[src/rtl/out_port_arb_mux.sv]
// out_port_arb_mux: output-port arbiter and flit multiplexer for a wormhole router.
// Input ports compete for one output with round-robin arbitration on head flits.
// A multi-flit packet keeps the output locked until its tail flit has passed.
// The accepted flit is registered onto data_o one cycle after its grant.
//
// Ports:
//   clk, rst_n  rising-edge clock, asynchronous active-low reset
//   req_i       per-port flit valid
//   head_i      per-port head-flit marker
//   tail_i      per-port tail-flit marker (head&tail = single-flit packet)
//   data_i      per-port flits, port k at [k*DATA_W +: DATA_W]
//   gnt_o       one-hot pop strobe (combinational)
//   data_o      registered output flit
//   valid_o     data_o holds a valid flit
//   ready_i     downstream accepts data_o this cycle
//   sel_o       index of the current or last granted port
//   busy_o      a multi-flit packet holds the output
module out_port_arb_mux #(
  parameter int DATA_W  = 16,
  parameter int N_PORTS = 5,
  localparam int SEL_W  = (N_PORTS > 2) ? $clog2(N_PORTS) : 1
) (
  input  logic                      clk,
  input  logic                      rst_n,
  input  logic [N_PORTS-1:0]        req_i,
  input  logic [N_PORTS-1:0]        head_i,
  input  logic [N_PORTS-1:0]        tail_i,
  input  logic [N_PORTS*DATA_W-1:0] data_i,
  output logic [N_PORTS-1:0]        gnt_o,
  output logic [DATA_W-1:0]         data_o,
  output logic                      valid_o,
  input  logic                      ready_i,
  output logic [SEL_W-1:0]          sel_o,
  output logic                      busy_o
);

  typedef enum logic {IDLE, LOCKED} state_t;

  state_t             state;
  logic [SEL_W-1:0]   rr_ptr;
  logic               slot_free;
  logic               grant_any;
  logic [SEL_W-1:0]   grant_idx;
  logic [DATA_W-1:0]  grant_data;
  logic               grant_tail;
  logic [SEL_W-1:0]   cand;

  assign slot_free = !valid_o || ready_i;
  assign busy_o    = (state == LOCKED);

  always_comb begin
    gnt_o      = '0;
    grant_any  = 1'b0;
    grant_idx  = '0;
    grant_data = '0;
    grant_tail = 1'b0;
    cand       = '0;
    if (rst_n && slot_free) begin
      if (state == IDLE) begin
        // Scan rr_ptr+1 .. rr_ptr+N_PORTS; the sum never exceeds 2*N_PORTS-1,
        // so a single conditional subtract performs the wrap.
        for (int unsigned i = 1; i <= N_PORTS; i++) begin
          if (int'(rr_ptr) + int'(i) >= N_PORTS)
            cand = SEL_W'(int'(rr_ptr) + int'(i) - N_PORTS);
          else
            cand = SEL_W'(int'(rr_ptr) + int'(i));
          if (!grant_any && req_i[cand] && head_i[cand]) begin
            grant_any = 1'b1;
            grant_idx = cand;
          end
        end
      end else if (req_i[sel_o]) begin
        grant_any = 1'b1;
        grant_idx = sel_o;
      end
    end
    for (int unsigned k = 0; k < N_PORTS; k++) begin
      if (SEL_W'(k) == grant_idx) begin
        grant_data = data_i[k*DATA_W +: DATA_W];
        grant_tail = tail_i[k];
        gnt_o[k]   = grant_any;
      end
    end
  end

  always_ff @(posedge clk or negedge rst_n) begin
    if (!rst_n) begin
      state   <= IDLE;
      rr_ptr  <= SEL_W'(N_PORTS - 1);
      valid_o <= 1'b0;
      data_o  <= '0;
      sel_o   <= '0;
    end else begin
      if (grant_any) begin
        data_o  <= grant_data;
        valid_o <= 1'b1;
        sel_o   <= grant_idx;
        rr_ptr  <= grant_idx;
        if (state == IDLE && !grant_tail)
          state <= LOCKED;
        else if (state == LOCKED && grant_tail)
          state <= IDLE;
      end else if (ready_i) begin
        valid_o <= 1'b0;
      end
    end
  end

endmodule

[config.mk]
export PLATFORM = asap7
export DESIGN_NAME = out_port_arb_mux
export DESIGN_NICKNAME = d
export VERILOG_FILES = /design/src/rtl/out_port_arb_mux.sv
export SDC_FILE = /design/constraint.sdc
export NUM_CORES = 1
export LEC_CHECK = 0
export BUFFER_PORTS_ARGS = -buffer_cell BUFx3_ASAP7_75t_R
export CORE_ASPECT_RATIO = 0.75
export CORE_MARGIN = 1.2
export CORE_UTILIZATION = 47
export CORNER = TC
export CTS_CLUSTER_SIZE = 30
export DETAILED_ROUTE_END_ITERATION = 8
export PLACE_DENSITY = 0.75
export SYNTH_ARGS = -nofsm -noshare
export SYNTH_HDL_FRONTEND = slang
export SYNTH_SLANG_ARGS = --single-unit
[constraint.sdc]
# times in ps, capacitances in fF
create_clock -name clk -period 500 [get_ports clk]
set_input_delay 100 -clock clk [delete_from_list [all_inputs] [get_ports clk]]
set_output_delay 100 -clock clk [all_outputs]
set_load 3 [all_outputs]
[asap7_excerpts/config.mk]
# From asap7/config.mk (excerpt)
# The design's config.mk overrides what is set with ?=.
export DONT_USE_CELLS          = *x1p*_ASAP7* *xp*_ASAP7*
export DONT_USE_CELLS          += SDF* ICG*
export PLACE_DENSITY ?= 0.60
export MIN_ROUTING_LAYER       ?= M2
export MIN_CLK_ROUTING_LAYER   ?= M4
export MAX_ROUTING_LAYER       ?= M7
[asap7_excerpts/tech.lef]
# From asap7/lef/asap7_tech_1x_201209.lef (excerpt)
LAYER M1
  TYPE ROUTING ;
  DIRECTION VERTICAL ;
  PITCH 0.036 ;
  WIDTH 0.018 ;
END M1
LAYER M2
  TYPE ROUTING ;
  DIRECTION HORIZONTAL ;
  WIDTH 0.018 ;
  PITCH 0.045 0.036 ;
END M2
LAYER M3
  TYPE ROUTING ;
  DIRECTION VERTICAL ;
  PITCH 0.036 ;
  WIDTH 0.018 ;
END M3
LAYER M4
  TYPE ROUTING ;
  DIRECTION HORIZONTAL ;
  PITCH 0.048 ;
  WIDTH 0.024 ;
END M4
LAYER M5
  TYPE ROUTING ;
  DIRECTION VERTICAL ;
  PITCH 0.048 ;
  WIDTH 0.024 ;
END M5
LAYER M6
  TYPE ROUTING ;
  DIRECTION HORIZONTAL ;
  PITCH 0.064 ;
  WIDTH 0.032 ;
END M6
LAYER M7
  TYPE ROUTING ;
  DIRECTION VERTICAL ;
  PITCH 0.064 ;
  WIDTH 0.032 ;
  TYPE ROUTING ;
  DIRECTION VERTICAL ;
END M7
# From asap7/lef/asap7sc7p5t_28_R_1x_220121a.lef (excerpt)
SITE asap7sc7p5t
  CLASS CORE ;
  SIZE 0.054 BY 0.270 ;
END asap7sc7p5t
[asap7_excerpts/setRC.tcl]
# From asap7/setRC.tcl (excerpt)
# kohm/um and fF/um, for estimates until the routed wires are extracted.
set_layer_rc -layer M2 -resistance 4.62311E-02 -capacitance 1.84542E-01
set_layer_rc -layer M3 -resistance 3.63251E-02 -capacitance 1.53955E-01
set_layer_rc -layer M4 -resistance 2.03083E-02 -capacitance 1.89434E-01
set_layer_rc -layer M5 -resistance 1.93005E-02 -capacitance 1.71593E-01
set_layer_rc -layer M6 -resistance 1.18619E-02 -capacitance 1.76146E-01
set_layer_rc -layer M7 -resistance 1.25311E-02 -capacitance 1.47030E-01
set_wire_rc -signal -resistance 3.23151E-02 -capacitance 1.73323E-01
set_wire_rc -clock -resistance 5.13971E-02 -capacitance 1.44549E-01
[asap7_excerpts/cells.lib]
/* Parts of the Liberty data used for synthesis and timing (excerpt, values as in the source).
   Cells: for some kinds of gate, the type with the most instances after synthesis of the first run.
   It also covers part of the worst setup path after synthesis of the first run. Delay tables are
   given for some arcs of that path, cut to the rows and columns near its slews and loads. Of an
   arc's conditions, only those that set its delay on the path are kept. Units and nominal
   conditions, the same in each file, are given once. Everything else is left out. */
/* asap7/lib/NLDM/asap7sc7p5t_AO_RVT_TT_nldm_211120.lib.gz */
library (asap7sc7p5t_AO_RVT_TT_nldm_211120) {
  delay_model : table_lookup;
  capacitive_load_unit (1,ff);
  leakage_power_unit : "1pW";
  time_unit : "1ps";
  voltage_unit : "1V";
  nom_temperature : 25;
  nom_voltage : 0.7;
  operating_conditions (PVT_0P7V_25C) {
    process : 1;
    temperature : 25;
    voltage : 0.7;
  }
  lu_table_template (delay_template_7x7_x1) {
    variable_1 : input_net_transition;
    variable_2 : total_output_net_capacitance;
  }
  cell (AO21x1_ASAP7_75t_R) {
    area : 0.08748;
    leakage_power () {
      value : 121.333;
    }
    pin (Y) {
      direction : output;
      function : "(A1 * A2) + (B)";
    }
    pin (A1) {
      direction : input;
      capacitance : 0.556025;
    }
    pin (A2) {
      direction : input;
      capacitance : 0.57002;
    }
    pin (B) {
      direction : input;
      capacitance : 0.570737;
    }
  }
  cell (AO32x1_ASAP7_75t_R) {
    area : 0.11664;
    pin (Y) {
      direction : output;
      function : "(A1 * A2 * A3) + (B1 * B2)";
      timing () {
        related_pin : "A1";
        timing_sense : positive_unate;
        timing_type : combinational;
        when : "(A2 * A3 * B1 * !B2)";
        cell_fall (delay_template_7x7_x1) {
          index_1 ("20, 40");
          index_2 ("0.72, 1.44, 2.88");
          values ( \
            "30.3594, 33.7406, 39.4078", \
            "35.1016, 38.5225, 44.2085" \
          );
        }
      }
    }
    pin (A1) {
      direction : input;
      capacitance : 0.502399;
    }
    pin (A2) {
      direction : input;
      capacitance : 0.416872;
    }
    pin (A3) {
      direction : input;
      capacitance : 0.465327;
    }
    pin (B1) {
      direction : input;
      capacitance : 0.443051;
    }
    pin (B2) {
      direction : input;
      capacitance : 0.401133;
    }
  }
}
/* asap7/lib/NLDM/asap7sc7p5t_INVBUF_RVT_TT_nldm_220122.lib.gz */
library (asap7sc7p5t_INVBUF_RVT_TT_nldm_211120) {
  lu_table_template (delay_template_7x7_x1) {
    variable_1 : input_net_transition;
    variable_2 : total_output_net_capacitance;
  }
  cell (BUFx2_ASAP7_75t_R) {
    area : 0.0729;
    leakage_power () {
      value : 136.426;
    }
    pin (Y) {
      direction : output;
      function : "A";
    }
    pin (A) {
      direction : input;
      capacitance : 0.534279;
    }
  }
  cell (BUFx3_ASAP7_75t_R) {
    area : 0.08748;
    pin (Y) {
      direction : output;
      function : "A";
      timing () {
        related_pin : "A";
        timing_sense : positive_unate;
        timing_type : combinational;
        cell_rise (delay_template_7x7_x1) {
          index_1 ("20, 40, 80");
          index_2 ("2.88, 5.76, 11.52");
          values ( \
            "22.7706, 26.961, 34.7612", \
            "28.069, 32.3295, 40.228", \
            "35.2581, 39.5581, 47.4627" \
          );
        }
      }
    }
    pin (A) {
      direction : input;
      capacitance : 0.62959;
    }
  }
  cell (INVx1_ASAP7_75t_R) {
    area : 0.04374;
    leakage_power () {
      value : 51.1588;
    }
    pin (Y) {
      direction : output;
      function : "!A";
    }
    pin (A) {
      direction : input;
      capacitance : 0.619928;
    }
  }
}
/* asap7/lib/NLDM/asap7sc7p5t_SEQ_RVT_TT_nldm_220123.lib */
library (asap7sc7p5t_SEQ_RVT_TT_nldm_220123) {
  lu_table_template (delay_template_7x7) {
    variable_1 : input_net_transition;
    variable_2 : total_output_net_capacitance;
  }
  cell (DFFASRHQNx1_ASAP7_75t_R) {
    area : 0.37908;
    leakage_power () {
      value : 288.555;
    }
    pin (QN) {
      direction : output;
      function : "IQN";
      timing () {
        related_pin : "CLK";
        timing_sense : non_unate;
        timing_type : rising_edge;
        cell_fall (delay_template_7x7) {
          index_1 ("5, 10, 20");
          index_2 ("2.88, 5.76");
          values ( \
            "67.2161, 80.6453", \
            "68.9454, 82.3745", \
            "72.3062, 85.7377" \
          );
        }
      }
    }
    pin (CLK) {
      direction : input;
      capacitance : 0.462899;
    }
    pin (D) {
      direction : input;
      capacitance : 0.561679;
    }
    pin (RESETN) {
      direction : input;
      capacitance : 0.73979;
    }
    pin (SETN) {
      direction : input;
      capacitance : 1.07945;
    }
    ff (IQN,IQNN) {
      clear : "!SETN";
      clocked_on : "CLK";
      next_state : "!D";
      preset : "!RESETN";
    }
  }
}
/* asap7/lib/NLDM/asap7sc7p5t_SIMPLE_RVT_TT_nldm_211120.lib.gz */
library (asap7sc7p5t_SIMPLE_RVT_TT_nldm_211120) {
  lu_table_template (delay_template_7x7_x1) {
    variable_1 : input_net_transition;
    variable_2 : total_output_net_capacitance;
  }
  cell (AND4x1_ASAP7_75t_R) {
    area : 0.10206;
    pin (Y) {
      direction : output;
      function : "(A * B * C * D)";
      timing () {
        related_pin : "C";
        timing_sense : positive_unate;
        timing_type : combinational;
        cell_rise (delay_template_7x7_x1) {
          index_1 ("10, 20, 40");
          index_2 ("1.44, 2.88, 5.76");
          values ( \
            "34.2981, 41.2794, 53.57", \
            "36.1195, 43.0939, 55.3747", \
            "39.5005, 46.5106, 58.8373" \
          );
        }
      }
    }
    pin (A) {
      direction : input;
      capacitance : 0.59462;
    }
    pin (B) {
      direction : input;
      capacitance : 0.552521;
    }
    pin (C) {
      direction : input;
      capacitance : 0.549304;
    }
    pin (D) {
      direction : input;
      capacitance : 0.567779;
    }
  }
}
**After elaboration in Yosys (flattened, before gate mapping)**

Index checks and enable logic that the tools add are counted.
Widths: inputs -> output; s select.

- Register bits after elaboration: 24
- Bits in latches: 0
- Bits in writable memories: 0
- ROM bits: 0
- Bits of input ports: 98
- Output and inout bits: 26
- Word-level logic and storage cells: 134
- Memories: 0

- $add $sub $neg: 10
- $mul: 0
- Div/mod/pow operators: 0
- Order comparisons: 11
- Equality and inequality tests: 4
- Shifts and indexed selects: 0
- Multiplexer cells: 80
- Bitwise operators: 1
- Reductions and logical operators: 23

Operator list:

| kind | number |
|---|---|
| $mux 16 | 5 |
| $mux 3 | 23 |
| $mux 1 | 41 |
| $bmux 1 s3 | 11 |
| $lt 3x4->1 const B | 6 |
| $ge 4x3->1 const B | 5 |
| $sub 3x3->3 const B | 5 |
| $logic_and 1x1->1 | 12 |
| $add 3x2->4 const B | 2 |
| $add 3x3->4 const B | 2 |
| $eq 2x3->1 const A | 2 |
| $logic_not 1->1 | 6 |
| $add 3x1->4 const B | 1 |
| $reduce_bool 2->1 | 2 |
| $eq 1x3->1 const A | 1 |
| $eq 3x3->1 const A | 1 |
| $logic_not 3->1 | 1 |
| $reduce_and 2->1 | 1 |
| $logic_or 1x1->1 | 1 |
| $not 1->1 | 1 |

**Longest topological paths before layout**

Gate-level depths: netlist of the first run.

- Depth in word-level cells: 45
- Gate-level depth with buffers: 16
- Depth with buffers taken out: 10

**Least setup slack after synthesis of the first run**

No wires, ideal clock.

- Path kind: register to output
- From: register sel_o[1]
- To: output port gnt_o[0]
- Arrival time: 442.5 ps
- Required time: 400.0 ps
- Path slack: -42.5 ps
- Stages on the path, launching flop included: 13
- Buffers on the path: 4
- Cells stage by stage: DFFASRHQNx1 INVx2 BUFx2 AO221x1 AND4x1 BUFx3 NOR3x1 AO221x1 OR4x2 AO32x1 BUFx4f NOR2x2 BUFx6f

- Cells in the longest elaborated chain, start to end: 7
- Elaborated cells between the ends (all ways): 10
- Those cells by class: 9 x mux; 1 x reduce/logical

Ends and longest elaborated chain:

| what | RTL line | RTL |
|---|---|---|
| from (decl) | 33 | `output logic [SEL_W-1:0] sel_o,` |
| from (signal assigned) | 97 | `sel_o <= grant_idx;` |
| $bmux 1 s3 | 72 | `end else if (req_i[sel_o]) begin` |
| $mux 1 (implied by the code) | 72 |  |
| $mux 3 | 72 |  |
| $mux 3 | 59 | `if (state == IDLE) begin` |
| $mux 3 | 58 | `if (rst_n && slot_free) begin` |
| $logic_not 3->1 | 78 | `if (SEL_W'(k) == grant_idx) begin` |
| $mux 1 (*) | 78 |  |
| to (decl) | 29 | `output logic [N_PORTS-1:0] gnt_o,` |

Every way passes the cells marked *; elsewhere a longest branch is shown, timed or not. The select of a mux whose other input is x is not followed.

**Worst setup path after layout of the first run**

- From: register rr_ptr[2]
- To: output port gnt_o[0]

- Cells in the longest elaborated chain, start to end: 37
- Elaborated cells between the ends (all ways): 87
- Those cells by class: 10 x add/sub; 5 x order compare; 58 x mux; 14 x reduce/logical

Ends and longest elaborated chain:

| what | RTL line | RTL |
|---|---|---|
| from (decl) | 40 | `logic [SEL_W-1:0] rr_ptr;` |
| from (signal assigned) | 89 | `rr_ptr <= SEL_W'(N_PORTS - 1);` |
| from (signal assigned) | 98 | `rr_ptr <= grant_idx;` |
| $add 3x1->4 | 64, 66 |  |
| $ge 4x3->1 or $sub 3x3->3 (tied branches) | 63, 64 |  |
| $mux 3 | 63 | `if (int'(rr_ptr) + int'(i) >= N_PORTS)` |
| $mux 3 | 59 |  |
| $mux 3 | 58 |  |
| $bmux 1 s3 | 67 | `if (!grant_any && req_i[cand] && head_i[cand]) begin` |
| $mux 1 (implied by the code) | 67 |  |
| $logic_and 1x1->1 | 67 |  |
| [20 not listed] | -- |  |
| $mux 1 | 58 |  |
| $logic_not 1->1 | 67 |  |
| $logic_and 1x1->1 (2 in series) | 67 |  |
| $mux 3 | 67 |  |
| $mux 3 | 59 |  |
| $mux 3 | 58 |  |
| $logic_not 3->1 | 78 |  |
| $mux 1 (*) | 78 |  |

Marks and branches as above.

**Use of the excerpt's cells after synthesis of the first run**

Instances and area:

| cell | number | area of all instances (sq um) |
|---|---|---|
| INVx1 | 41 | 1.793 |
| AO21x1 | 39 | 3.412 |
| BUFx2 | 23 | 1.677 |
| DFFASRHQNx1 | 22 | 8.340 |
| AND4x1 | 14 | 1.429 |
| AO32x1 | 4 | 0.467 |
| BUFx3 | 4 | 0.350 |
| types not in the excerpt (34) | 195 | 25.719 |
| all cells | 342 | 43.186 |

**Cell delays on the worst setup path before layout of the first run**

No wires, ideal clock.

- Path kind: register to output
- Launch clock arrival: 0.0 ps

Arc by arc:

| cell | arc | transitions | input slew (ps) | fanout | output load (fF) | arc delay (ps) |
|---|---|---|---|---|---|---|
| DFFASRHQNx1 | CLK to QN | rise to fall | 0.0 | 6 | 3.76 | 69.6 |
| INVx2 | A to Y | fall to rise | 43.8 | 10 | 5.77 | 28.8 |
| BUFx2 | A to Y | rise to rise | 34.3 | 10 | 6.04 | 36.1 |
| AO221x1 | A1 to Y | rise to rise | 30.5 | 1 | 0.55 | 33.3 |
| AND4x1 | C to Y | rise to rise | 12.4 | 2 | 1.76 | 36.3 |
| BUFx3 | A to Y | rise to rise | 23.6 | 10 | 8.07 | 31.1 |
| NOR3x1 | A to Y | rise to fall | 27.8 | 2 | 1.27 | 17.2 |
| AO221x1 | A2 to Y | fall to fall | 22.6 | 2 | 1.10 | 35.4 |
| OR4x2 | B to Y | fall to fall | 15.1 | 9 | 4.88 | 55.1 |
| AO32x1 | A1 to Y | fall to fall | 29.6 | 1 | 1.00 | 34.0 |
| BUFx4f | A to Y | fall to fall | 13.9 | 6 | 8.22 | 25.9 |
| NOR2x2 | B to Y | fall to rise | 18.4 | 4 | 2.51 | 14.6 |
| BUFx6f | A to Y | rise to rise | 19.0 | 10 | 10.24 | 25.1 |

- Arrival time: 442.5 ps
- Required time: 400.0 ps
- Path slack: -42.5 ps

==> flow_summary.toml, run 1 <==
[drt]
first_pass_iters = 4
ant_nets = 0
m2_length_um = 461
drt-total-wl_um = 1350
viasPerCell = 7.47
m4WireLength_um = 229
m3_length_um = 577
route.detailed.drc = 0
wl_per_cell_um = 2.23
num_vias = 4537
drt_iter0_markers = 144

[yosys]
synth_fa_ha_area_share_pct = 0.608
synthArstFlopShare_pct = 100
synth_comb_area_leader = "compound AO/OA/AOI/OAI gates"
syn_inst = 342
yosys_warnings = 1
synth_simple_gate_area_share_pct = 25.1
synth_compound_gate_area_share_pct = 43.0
syn_area_um2 = 43.2
synth_seq_cells = 22
ys_seq_area_share_pct = 19.3
synth-xor-area-share_pct = 0.743
synth_flop_cell = "DFFASRHQNx1"
yosysUniqueCellTypes = 41
syn-mean-instance-area_um2 = 0.126

[sta]
finalCritPeriodShare_pct = 115
worst_pin_slew_ps = 74.7
rsz0062_at_grt = "yes"
relSlewSlack_pct = 76.7
max_freq_mhz = 1730
finalSetupViolCount = 9
hold_viol = 0
worst_clock_skew_ps = 3.48
fin_setup_tns_ps = -360
slew_violations = 0
layout_setup_ws_ps = -76.9
fin_crit_ps = 577

[clocking]
clock_path_buffers = 2
cts_tree = "built"
insertion_delay_ps = 54
htree_levels = 1
hold_buffers = 0
cts-root-buf = "BUFx4"
cts_inserted_buffers = 3
cts_sinks = 22
path_clk_slew_ps = 26

[cells_and_area]
n_antenna_cell = 0
layout-drive-gt1-share_pct = 55.2
mostFrequentLayoutCell = "BUFx3"
final_cell_mix = "195 x BUFx3, 42 x INVx1, 38 x AO21x1, 22 x DFFASRHQNx1, 22 x TIEHIx1"
nets = 646
syn2layout_area_growth_pct = 47.2

[worst_setup_path]
crit_type = "flip-flop to output port"
cp-end-kind = "output port"
cp-start-kind = "flip-flop"
cp.required_ps = 400
crit_fanout = 6
arrival_ps = 477

[grt]
grt_pass1_wl_um = 2060
grt_pass1_vias = 4220
grt_max_degree = 23
grt_use_total_pct = 10.9
grt_overflow = 0

[die]
initial_core_util_pct = 48.4
core_area_um2 = 89.2
boundaryPins = 124
dieWidth_um = 13.5
row_count = 30
fp.dieArea_um2 = 144
die_h_um = 10.7

[power]
peakVddDrop_v = 0.00767
power_leakage_uw = 0.0541
power.density_nw_per_um2 = 15600

[place]
dpl.hpwl_um = 1050
io_buffers = 123
pre_cts_ws_ps = -35.4
gp_congestion = 0.601

[run_status]
status = "finished with violations"
violations = "negative setup slack"

[flow_run]
drv_cap = 0

[worst_hold_path]
worstHoldPathType = "primary input to flip-flop"
cell usage after synthesis, drive strengths merged, types with 3 or more instances:
library cell	count	area share [%]
OAI21	6	1.6
AND2	17	3.4
DFFASRHQN	22	19
INV	44	4.6
BUF	33	6.6
OR4	8	1.9
AO222	15	6.1
AND4	14	3.3
AO32	4	1.1
OA211	9	2.4
AOI21	15	4.1
AO21	40	8.1
NAND2	13	2.6
AO31	6	3.2
AO211	10	5.4
OA21	5	1.2
NAND3	11	4.1
AND3	11	2.2
AOI211	3	1.2
OR2	5	1.0
NOR3	7	2.6
NOR2	4	0.95
AO221	11	3.7
AOI221	5	2.4
OR3	9	1.8
critical path: stages (launching register included):
cell,delay (ps)
DFFASRHQNx1,80
BUFx3,34
AND4x1,31
AO31x2,27
AOI211x1,34
OR2x2,41
BUFx3,21
OR3x1,29
OAI21x1,18
OA31x2,33
AO32x1,36
NOR2x2,15
BUFx6f,21
worst paths after layout:
| check | from | endpoint | slack (ps) | depth (start not counted) |
|---|---|---|---|---|
| worst max-delay path | rr_ptr[2]$_DFFE_PN1P_ | gnt_o[0] | -77 | 12 |
| worst min-delay path | ready_i | valid_o$_DFFE_PN0P_ | 53 | 2 |
| worst max register to register | rr_ptr[2]$_DFFE_PN1P_ | data_o[8]$_DFFE_PN0P_ | -3 | 14 |
| worst min register to register | valid_o$_DFFE_PN0P_ | valid_o$_DFFE_PN0P_ | 63 | 1 |
| max in group asynchronous | rst_n | rr_ptr[2]$_DFFE_PN1P_ | 389 | 2 |
| min in group asynchronous | rst_n | data_o[6]$_DFFE_PN0P_ | 64 | 2 |
report_power, final:
part,leakage (uW),internal (uW),switching (uW)
Sequential,0.00384,95.0,13.1
Clock,0.000597,17.6,16.6
Combinational,0.0496,422,427
Total,0.0541,535,456
final cells by class:
cell class,count,area [um^2]
fillers,472,25.6
repair buffers,212,19.4
flip-flops and latches,22,8.34
clock buffers,4,0.481
repair inverters,1,0.0437
inverters,44,2.01
well taps,60,1.75
tie cells,22,0.962
multi-input cells,242,30.6
cell families (layout without fill, tap and decap cells):
| family | Yosys count | after routing |
|---|---|---|
| DFF | 22 | 22 |
| buffers and inverters | 77 | 261 |
| adders and majority gates | 2 | 2 |
| other | 1 | 22 |
| and+or+nand+nor | 103 | 103 |
| xor gates and xnor gates | 2 | 2 |
| AOI/OAI and AO/OA | 135 | 135 |
per-layer routing:
metal  up-vias  global-route usage (%)  share of wire (%)
M7           -                       0                  0
M6           0                       0                  0
M5           0                    3.29                6.2
M4          81                    3.68                 17
M3         447                    20.2                 43
M2        2323                    26.1                 34
M1        1686                       -                  -
timing repair:
| action | CTS | global route |
|---|---|---|
| cloned | 3 | 1 |
| gates resized for setup | 8 | 13 |
| setup endpoints to repair | 5 | 11 |
| pin swaps | 2 | 17 |
| setup buffers | 7 | 7 |
per-stage QoR:
step	total power [uW]	cell area, um^2	util [%]	instances	hold WS [ps]
after floorplan	703	44.6	-	363	61.2
after global placement	879	60.7	68.0	585	63.4
after detailed placement	886	60.7	68.0	585	64.6
after CTS	949	62.4	70.0	599	52.8
after global routing	1030	63.6	71.3	607	51.8
final	991	63.6	71.3	607	53.1
flip-flops by register name, summed over array words and instances (netlist names):
signal / cells
sel_o: 3
valid_o: 1
busy_o: 1
data_o: 16
rr_ptr: 1
Note: power is estimated with default switching activity, not from simulation.
==> inputs of run 2 (changes only) <==
RECOVER_POWER = 100   (was unset)
==> run 2 against run 1 <==
The flow still finishes with violations (negative setup slack); fmax about the same; largest power group unchanged; clock power about the same; count of clock-buffer cells in the layout unchanged; total power decreased by 0.95%; non-clock buffer count unchanged; setup slack got worse by 0.36 ps; via count decreased by 0.71%; hold slack got worse by 0.39 ps; core utilization decreased by 0.38 points; wire length decreased by 0.15%.
==> flow_summary.toml, run 2 (synthesis results as in run 1) <==
[sta]
rsz0062_at_grt = "yes"
slew_violations = 0
relSlewSlack_pct = 68.1
max_freq_mhz = 1730
finalCritPeriodShare_pct = 115
fin_crit_ps = 577
finalSetupViolCount = 9
hold_viol = 0
worst_clock_skew_ps = 3.50
worst_pin_slew_ps = 102
layout_setup_ws_ps = -77.3

[run_status]
status = "finished with violations"
violations = "negative setup slack"

[drt]
route.detailed.drc = 0
wl_per_cell_um = 2.22
ant_nets = 0
drt_iter0_markers = 128
viasPerCell = 7.42
drt-total-wl_um = 1350
num_vias = 4505
first_pass_iters = 4

[worst_setup_path]
crit_buf_inv = 3
crit_path_frequent_cell = "BUFx3"
arrival_ps = 477
cp.depth = 12
cpPeakStageDelay_ps = 80
startpoint = "rr_ptr[2]$_DFFE_PN1P_"
crit_fanout = 6
cp_top_family = "compound AO/OA/AOI/OAI gates"
r2r-start = "rr_ptr[2]$_DFFE_PN1P_"
crit_type = "flip-flop to output port"
cp.required_ps = 400
slowest_stage = "DFFASRHQNx1"
reg2regPathDepth = 14
cp_cell_sequence = "BUFx3 > AND4x1 > AO31x2 > AOI211x1 > OR2x2 > BUFx3 > OR3x1 > OAI21x1 > OA31x2 > AO32x1 > NOR2x2 > BUFx6f"
cp-start-kind = "flip-flop"
cp-end-kind = "output port"

[power]
power.density_nw_per_um2 = 15500
fin_total_pwr_uw = 982
peakVddDrop_v = 0.00760
power_leakage_uw = 0.0532

[die]
dieWidth_um = 13.5
initial_core_util_pct = 48.4
fp.dieArea_um2 = 144
row_count = 30
die_h_um = 10.7
boundaryPins = 124
core_area_um2 = 89.2

[clocking]
cts_inserted_buffers = 3
path_clk_slew_ps = 26
hold_buffers = 0
cts-root-buf = "BUFx4"
cts_sinks = 22
htree_levels = 1
clock_path_buffers = 2
cts_tree = "built"
insertion_delay_ps = 55

[cells_and_area]
max_flop_register = "data_o"
layout-drive-gt1-share_pct = 55.2
final_cell_mix = "172 x BUFx3, 42 x INVx1, 38 x AO21x1, 24 x BUFx2"
largestRegisters = "data_o (16), sel_o (3)"
n_antenna_cell = 0
syn2layout_area_growth_pct = 46.5
mostFrequentLayoutCell = "BUFx3"
postLayoutCellArea_um2 = 63.2
fin_util_pct = 70.9
nets = 646
filler_cell_count = 483
largest_register_ffs = 16

[worst_hold_path]
whs_path_depth = 2
min-delay-start = "ready_i"
worstHoldPathType = "primary input to flip-flop"

[grt]
grt_use_total_pct = 10.9
grt_overflow = 0
grt_pass1_wl_um = 2060
grt_pass1_vias = 4220
grt_max_degree = 23

[flow_run]
drv_cap = 0

[place]
gp_congestion = 0.601
placed_area_um2 = 60.7
io_buffers = 123
dpl.hpwl_um = 1050
## run 2: path summary, 6_finish.rpt
check                                        endpoint  slack [ps]
min in group asynchronous       data_o[0]$_DFFE_PN0P_          77
worst max-delay path                         gnt_o[0]         -77
worst max register to register  data_o[8]$_DFFE_PN0P_          -3
worst min-delay path              valid_o$_DFFE_PN0P_          53
worst min register to register    valid_o$_DFFE_PN0P_          63
max in group asynchronous       rr_ptr[2]$_DFFE_PN1P_         368
## run 2: worst register-to-register path, stage by stage, from the launching register on
cell and delay [ps]:
DFFASRHQNx1 80, BUFx3 34, AND4x1 32, AO31x2 27
AOI211x1 35, OR2x2 42, BUFx3 21, OR3x1 28
OAI21x1 18, OA31x2 33, BUFx6f 19, AOI221x1 23
BUFx3 32, AO222x2 44, AO221x1 31
## run 2: what timing repair did
item                                    CTS  global route
pin swaps                                 2            17
setup buffers                             7             7
endpoints found under the setup margin    5            11
cloned                                    3             1
gates resized for setup                   8            13
## run 2: cell type report
| type | instances | area [um^2] | area share (%) |
|---|---|---|---|
| Clock buffer | 4 | 0.481 | 0.761 |
| Inverter | 44 | 2.01 | 3.18 |
| Multi-Input combinational cell | 242 | 30.6 | 48.3 |
| Sequential cell | 22 | 8.34 | 13.2 |
| Tap cell | 60 | 1.75 | 2.77 |
| Tie cell | 22 | 0.962 | 1.52 |
| Timing Repair Buffer | 212 | 19.1 | 30.2 |
| Timing Repair inverter | 1 | 0.0437 | 0.0692 |
## run 2: report_power, final
group	internal, uW	leakage (uW)	total, uW	switching (uW)
sequential	95.0	0.00384	108	13.1
combinational	412	0.0488	839	427
clock	17.6	0.000597	34.3	16.8
## run 2: through the flow
stage / worst slack [ps] / setup TNS (ps) / hold slack [ps] / instances
after floorplan: -29.1 / -29.1 / 61.2 / 363
after global placement: -32.4 / -147 / 63.4 / 585
after detailed placement: -35.4 / -146 / 64.6 / 585
after CTS: -65.6 / -274 / 52.8 / 599
after global routing: -86.3 / -468 / 51.8 / 607
final: -77.3 / -363 / 52.7 / 607
## run 2: layer usage
metal | wire, um | global-route usage, %
M2 | 473 | 26.1
M3 | 577 | 20.2
M4 | 214 | 3.68
M5 | 83 | 3.29
M6 | 2 | 0
M7 | 0 | 0
==> inputs of run 3 (changes only) <==
REMOVE_ABC_BUFFERS = 1   (was unset)
==> run 3 against run 2 <==
The flow still finishes with violations (negative setup slack); highest routed layer is now M5; total power decreased by 0.18%; critical path depth is 1 lower; global-route usage decreased by 0.11 points; non-clock buffer count is 3 higher; cell count rose by 0.16%; sequential share of layout area increased by 0.092 points; register-to-register slack worse by 4 ps; fmax up 0.36%.
==> flow_summary.toml, run 3 (synthesis results as in run 1) <==
[clocking]
insertion_delay_ps = 53
htree_levels = 1
cts-root-buf = "BUFx4"
hold_buffers = 0
cts_tree = "built"
cts_inserted_buffers = 3
clock_path_buffers = 2
cts_sinks = 22
path_clk_slew_ps = 24

[worst_setup_path]
cp-start-kind = "flip-flop"
cp_cell_sequence = "BUFx3 > AND4x1 > AO31x2 > AOI211x1 > OR2x2 > BUFx6f > AND5x2 > OR4x2 > AO32x1 > NOR2x2 > BUFx6f"
cpPeakStageDelay_ps = 75
r2r_slack_ps = -7
cp-end-kind = "output port"
cp.depth = 11
crit_path_frequent_cell = "BUFx6f"
cp.required_ps = 400
crit_buf_inv = 3
reg2reg_to = "data_o[6]$_DFFE_PN0P_"
cp_top_family = "simple AND/OR/NAND/NOR gates"
r2r-start = "rr_ptr[2]$_DFFE_PN1P_"
arrival_ps = 475
reg2regPathDepth = 12
crit_type = "flip-flop to output port"
crit_fanout = 6
slowest_stage = "DFFASRHQNx1"

[cells_and_area]
final_cell_mix = "181 x BUFx3, 41 x INVx1, 38 x AO21x1, 23 x BUFx2"
max_flop_register = "data_o"
fin_util_pct = 70.4
layout-drive-gt1-share_pct = 55.7
mostFrequentLayoutCell = "BUFx3"
nets = 648
final_cells = 608
syn2layout_area_growth_pct = 45.4
postLayoutCellArea_um2 = 62.8
n_antenna_cell = 0
filler_cell_count = 494
largestRegisters = "data_o (16), sel_o (3)"
largest_register_ffs = 16

[sta]
worst_clock_skew_ps = 3.63
relSlewSlack_pct = 68.7
worst_hold_slack_ps = 53.2
layout_setup_ws_ps = -75.2
fin_crit_ps = 575
slew_violations = 0
max_freq_mhz = 1740
worst_pin_slew_ps = 100
hold_viol = 0
finalSetupViolCount = 14
rsz0062_at_grt = "yes"
finalCritPeriodShare_pct = 115

[place]
placed_area_um2 = 61.0
dp.cells = 593
dpl.hpwl_um = 1090
io_buffers = 123
gp_congestion = 0.622

[run_status]
status = "finished with violations"
violations = "negative setup slack"

[die]
core_area_um2 = 89.2
fp.dieArea_um2 = 144
dieWidth_um = 13.5
die_h_um = 10.7
boundaryPins = 124
row_count = 30
initial_core_util_pct = 48.4

[drt]
first_pass_iters = 4
wl_per_cell_um = 2.20
route.detailed.drc = 0
ant_nets = 0
num_vias = 4477
drt-total-wl_um = 1340
viasPerCell = 7.36
drt_iter0_markers = 90

[worst_hold_path]
whs_path_depth = 2
hold_end = "valid_o$_DFFE_PN0P_"
min-delay-start = "ready_i"
worstHoldPathType = "primary input to flip-flop"

[grt]
grt_pass1_wl_um = 2010
grt_pass1_vias = 4075
grt_overflow = 0
grt_max_degree = 23
grt_use_total_pct = 10.8

[power]
peakVddDrop_v = 0.00820
power_leakage_uw = 0.0523
power.density_nw_per_um2 = 15600

[flow_run]
drv_cap = 0
## run 3: final cells by class
type	instances	area (um^2)	area share, %
Multi-Input combinational cell	242	30.4	48.4
Timing Repair Buffer	215	19.1	30.4
Sequential cell	22	8.34	13.3
Inverter	44	1.98	3.16
Tap cell	60	1.75	2.79
Tie cell	22	0.962	1.53
Clock buffer	3	0.306	0.487
## run 3: routing by layer
| layer | vias up | routed length, um | global-route usage [%] |
|---|---|---|---|
| M7 | - | 0 | 0 |
| M6 | 0 | 0 | 0 |
| M5 | 0 | 101 | 3.64 |
| M4 | 91 | 165 | 2.85 |
| M3 | 378 | 589 | 20.7 |
| M2 | 2319 | 481 | 25.4 |
| M1 | 1689 | - | - |
## run 3: how the worst max path moves through the flow
| stage | startpoint | endpoint | slack [ps] |
|---|---|---|---|
| floorplan | sel_o[0]$_DFFE_PN0P_ | gnt_o[0] | -206 |
| global placement | req_i[1] | gnt_o[0] | -29 |
| detailed placement | req_i[1] | gnt_o[0] | -32 |
| CTS | rr_ptr[2]$_DFFE_PN1P_ | gnt_o[0] | -71 |
| global route | rr_ptr[2]$_DFFE_PN1P_ | gnt_o[0] | -87 |
| finish | rr_ptr[2]$_DFFE_PN1P_ | gnt_o[0] | -75 |
## run 3: stage by stage
step	setup slack, ps	total power (uW)	TNS (ps)
2_1_floorplan	-206	630	-3688
3_3_place_gp	-29.2	893	-73.8
3_5_place_dp	-31.6	902	-110
4_1_cts	-70.5	958	-356
5_1_grt	-86.9	1010	-572
6_report	-75.2	980	-341
## run 3: power breakdown
part	total (uW)	switching, uW	internal (uW)
registers	108	12.5	95.0
clock network	26.5	15.5	11.0
logic	846	428	418
## run 3: timing repair
action,in CTS,in global routing
setup endpoints to repair,5,14
setup buffers,7,7
gates resized for setup,11,5
pin swaps,17,14
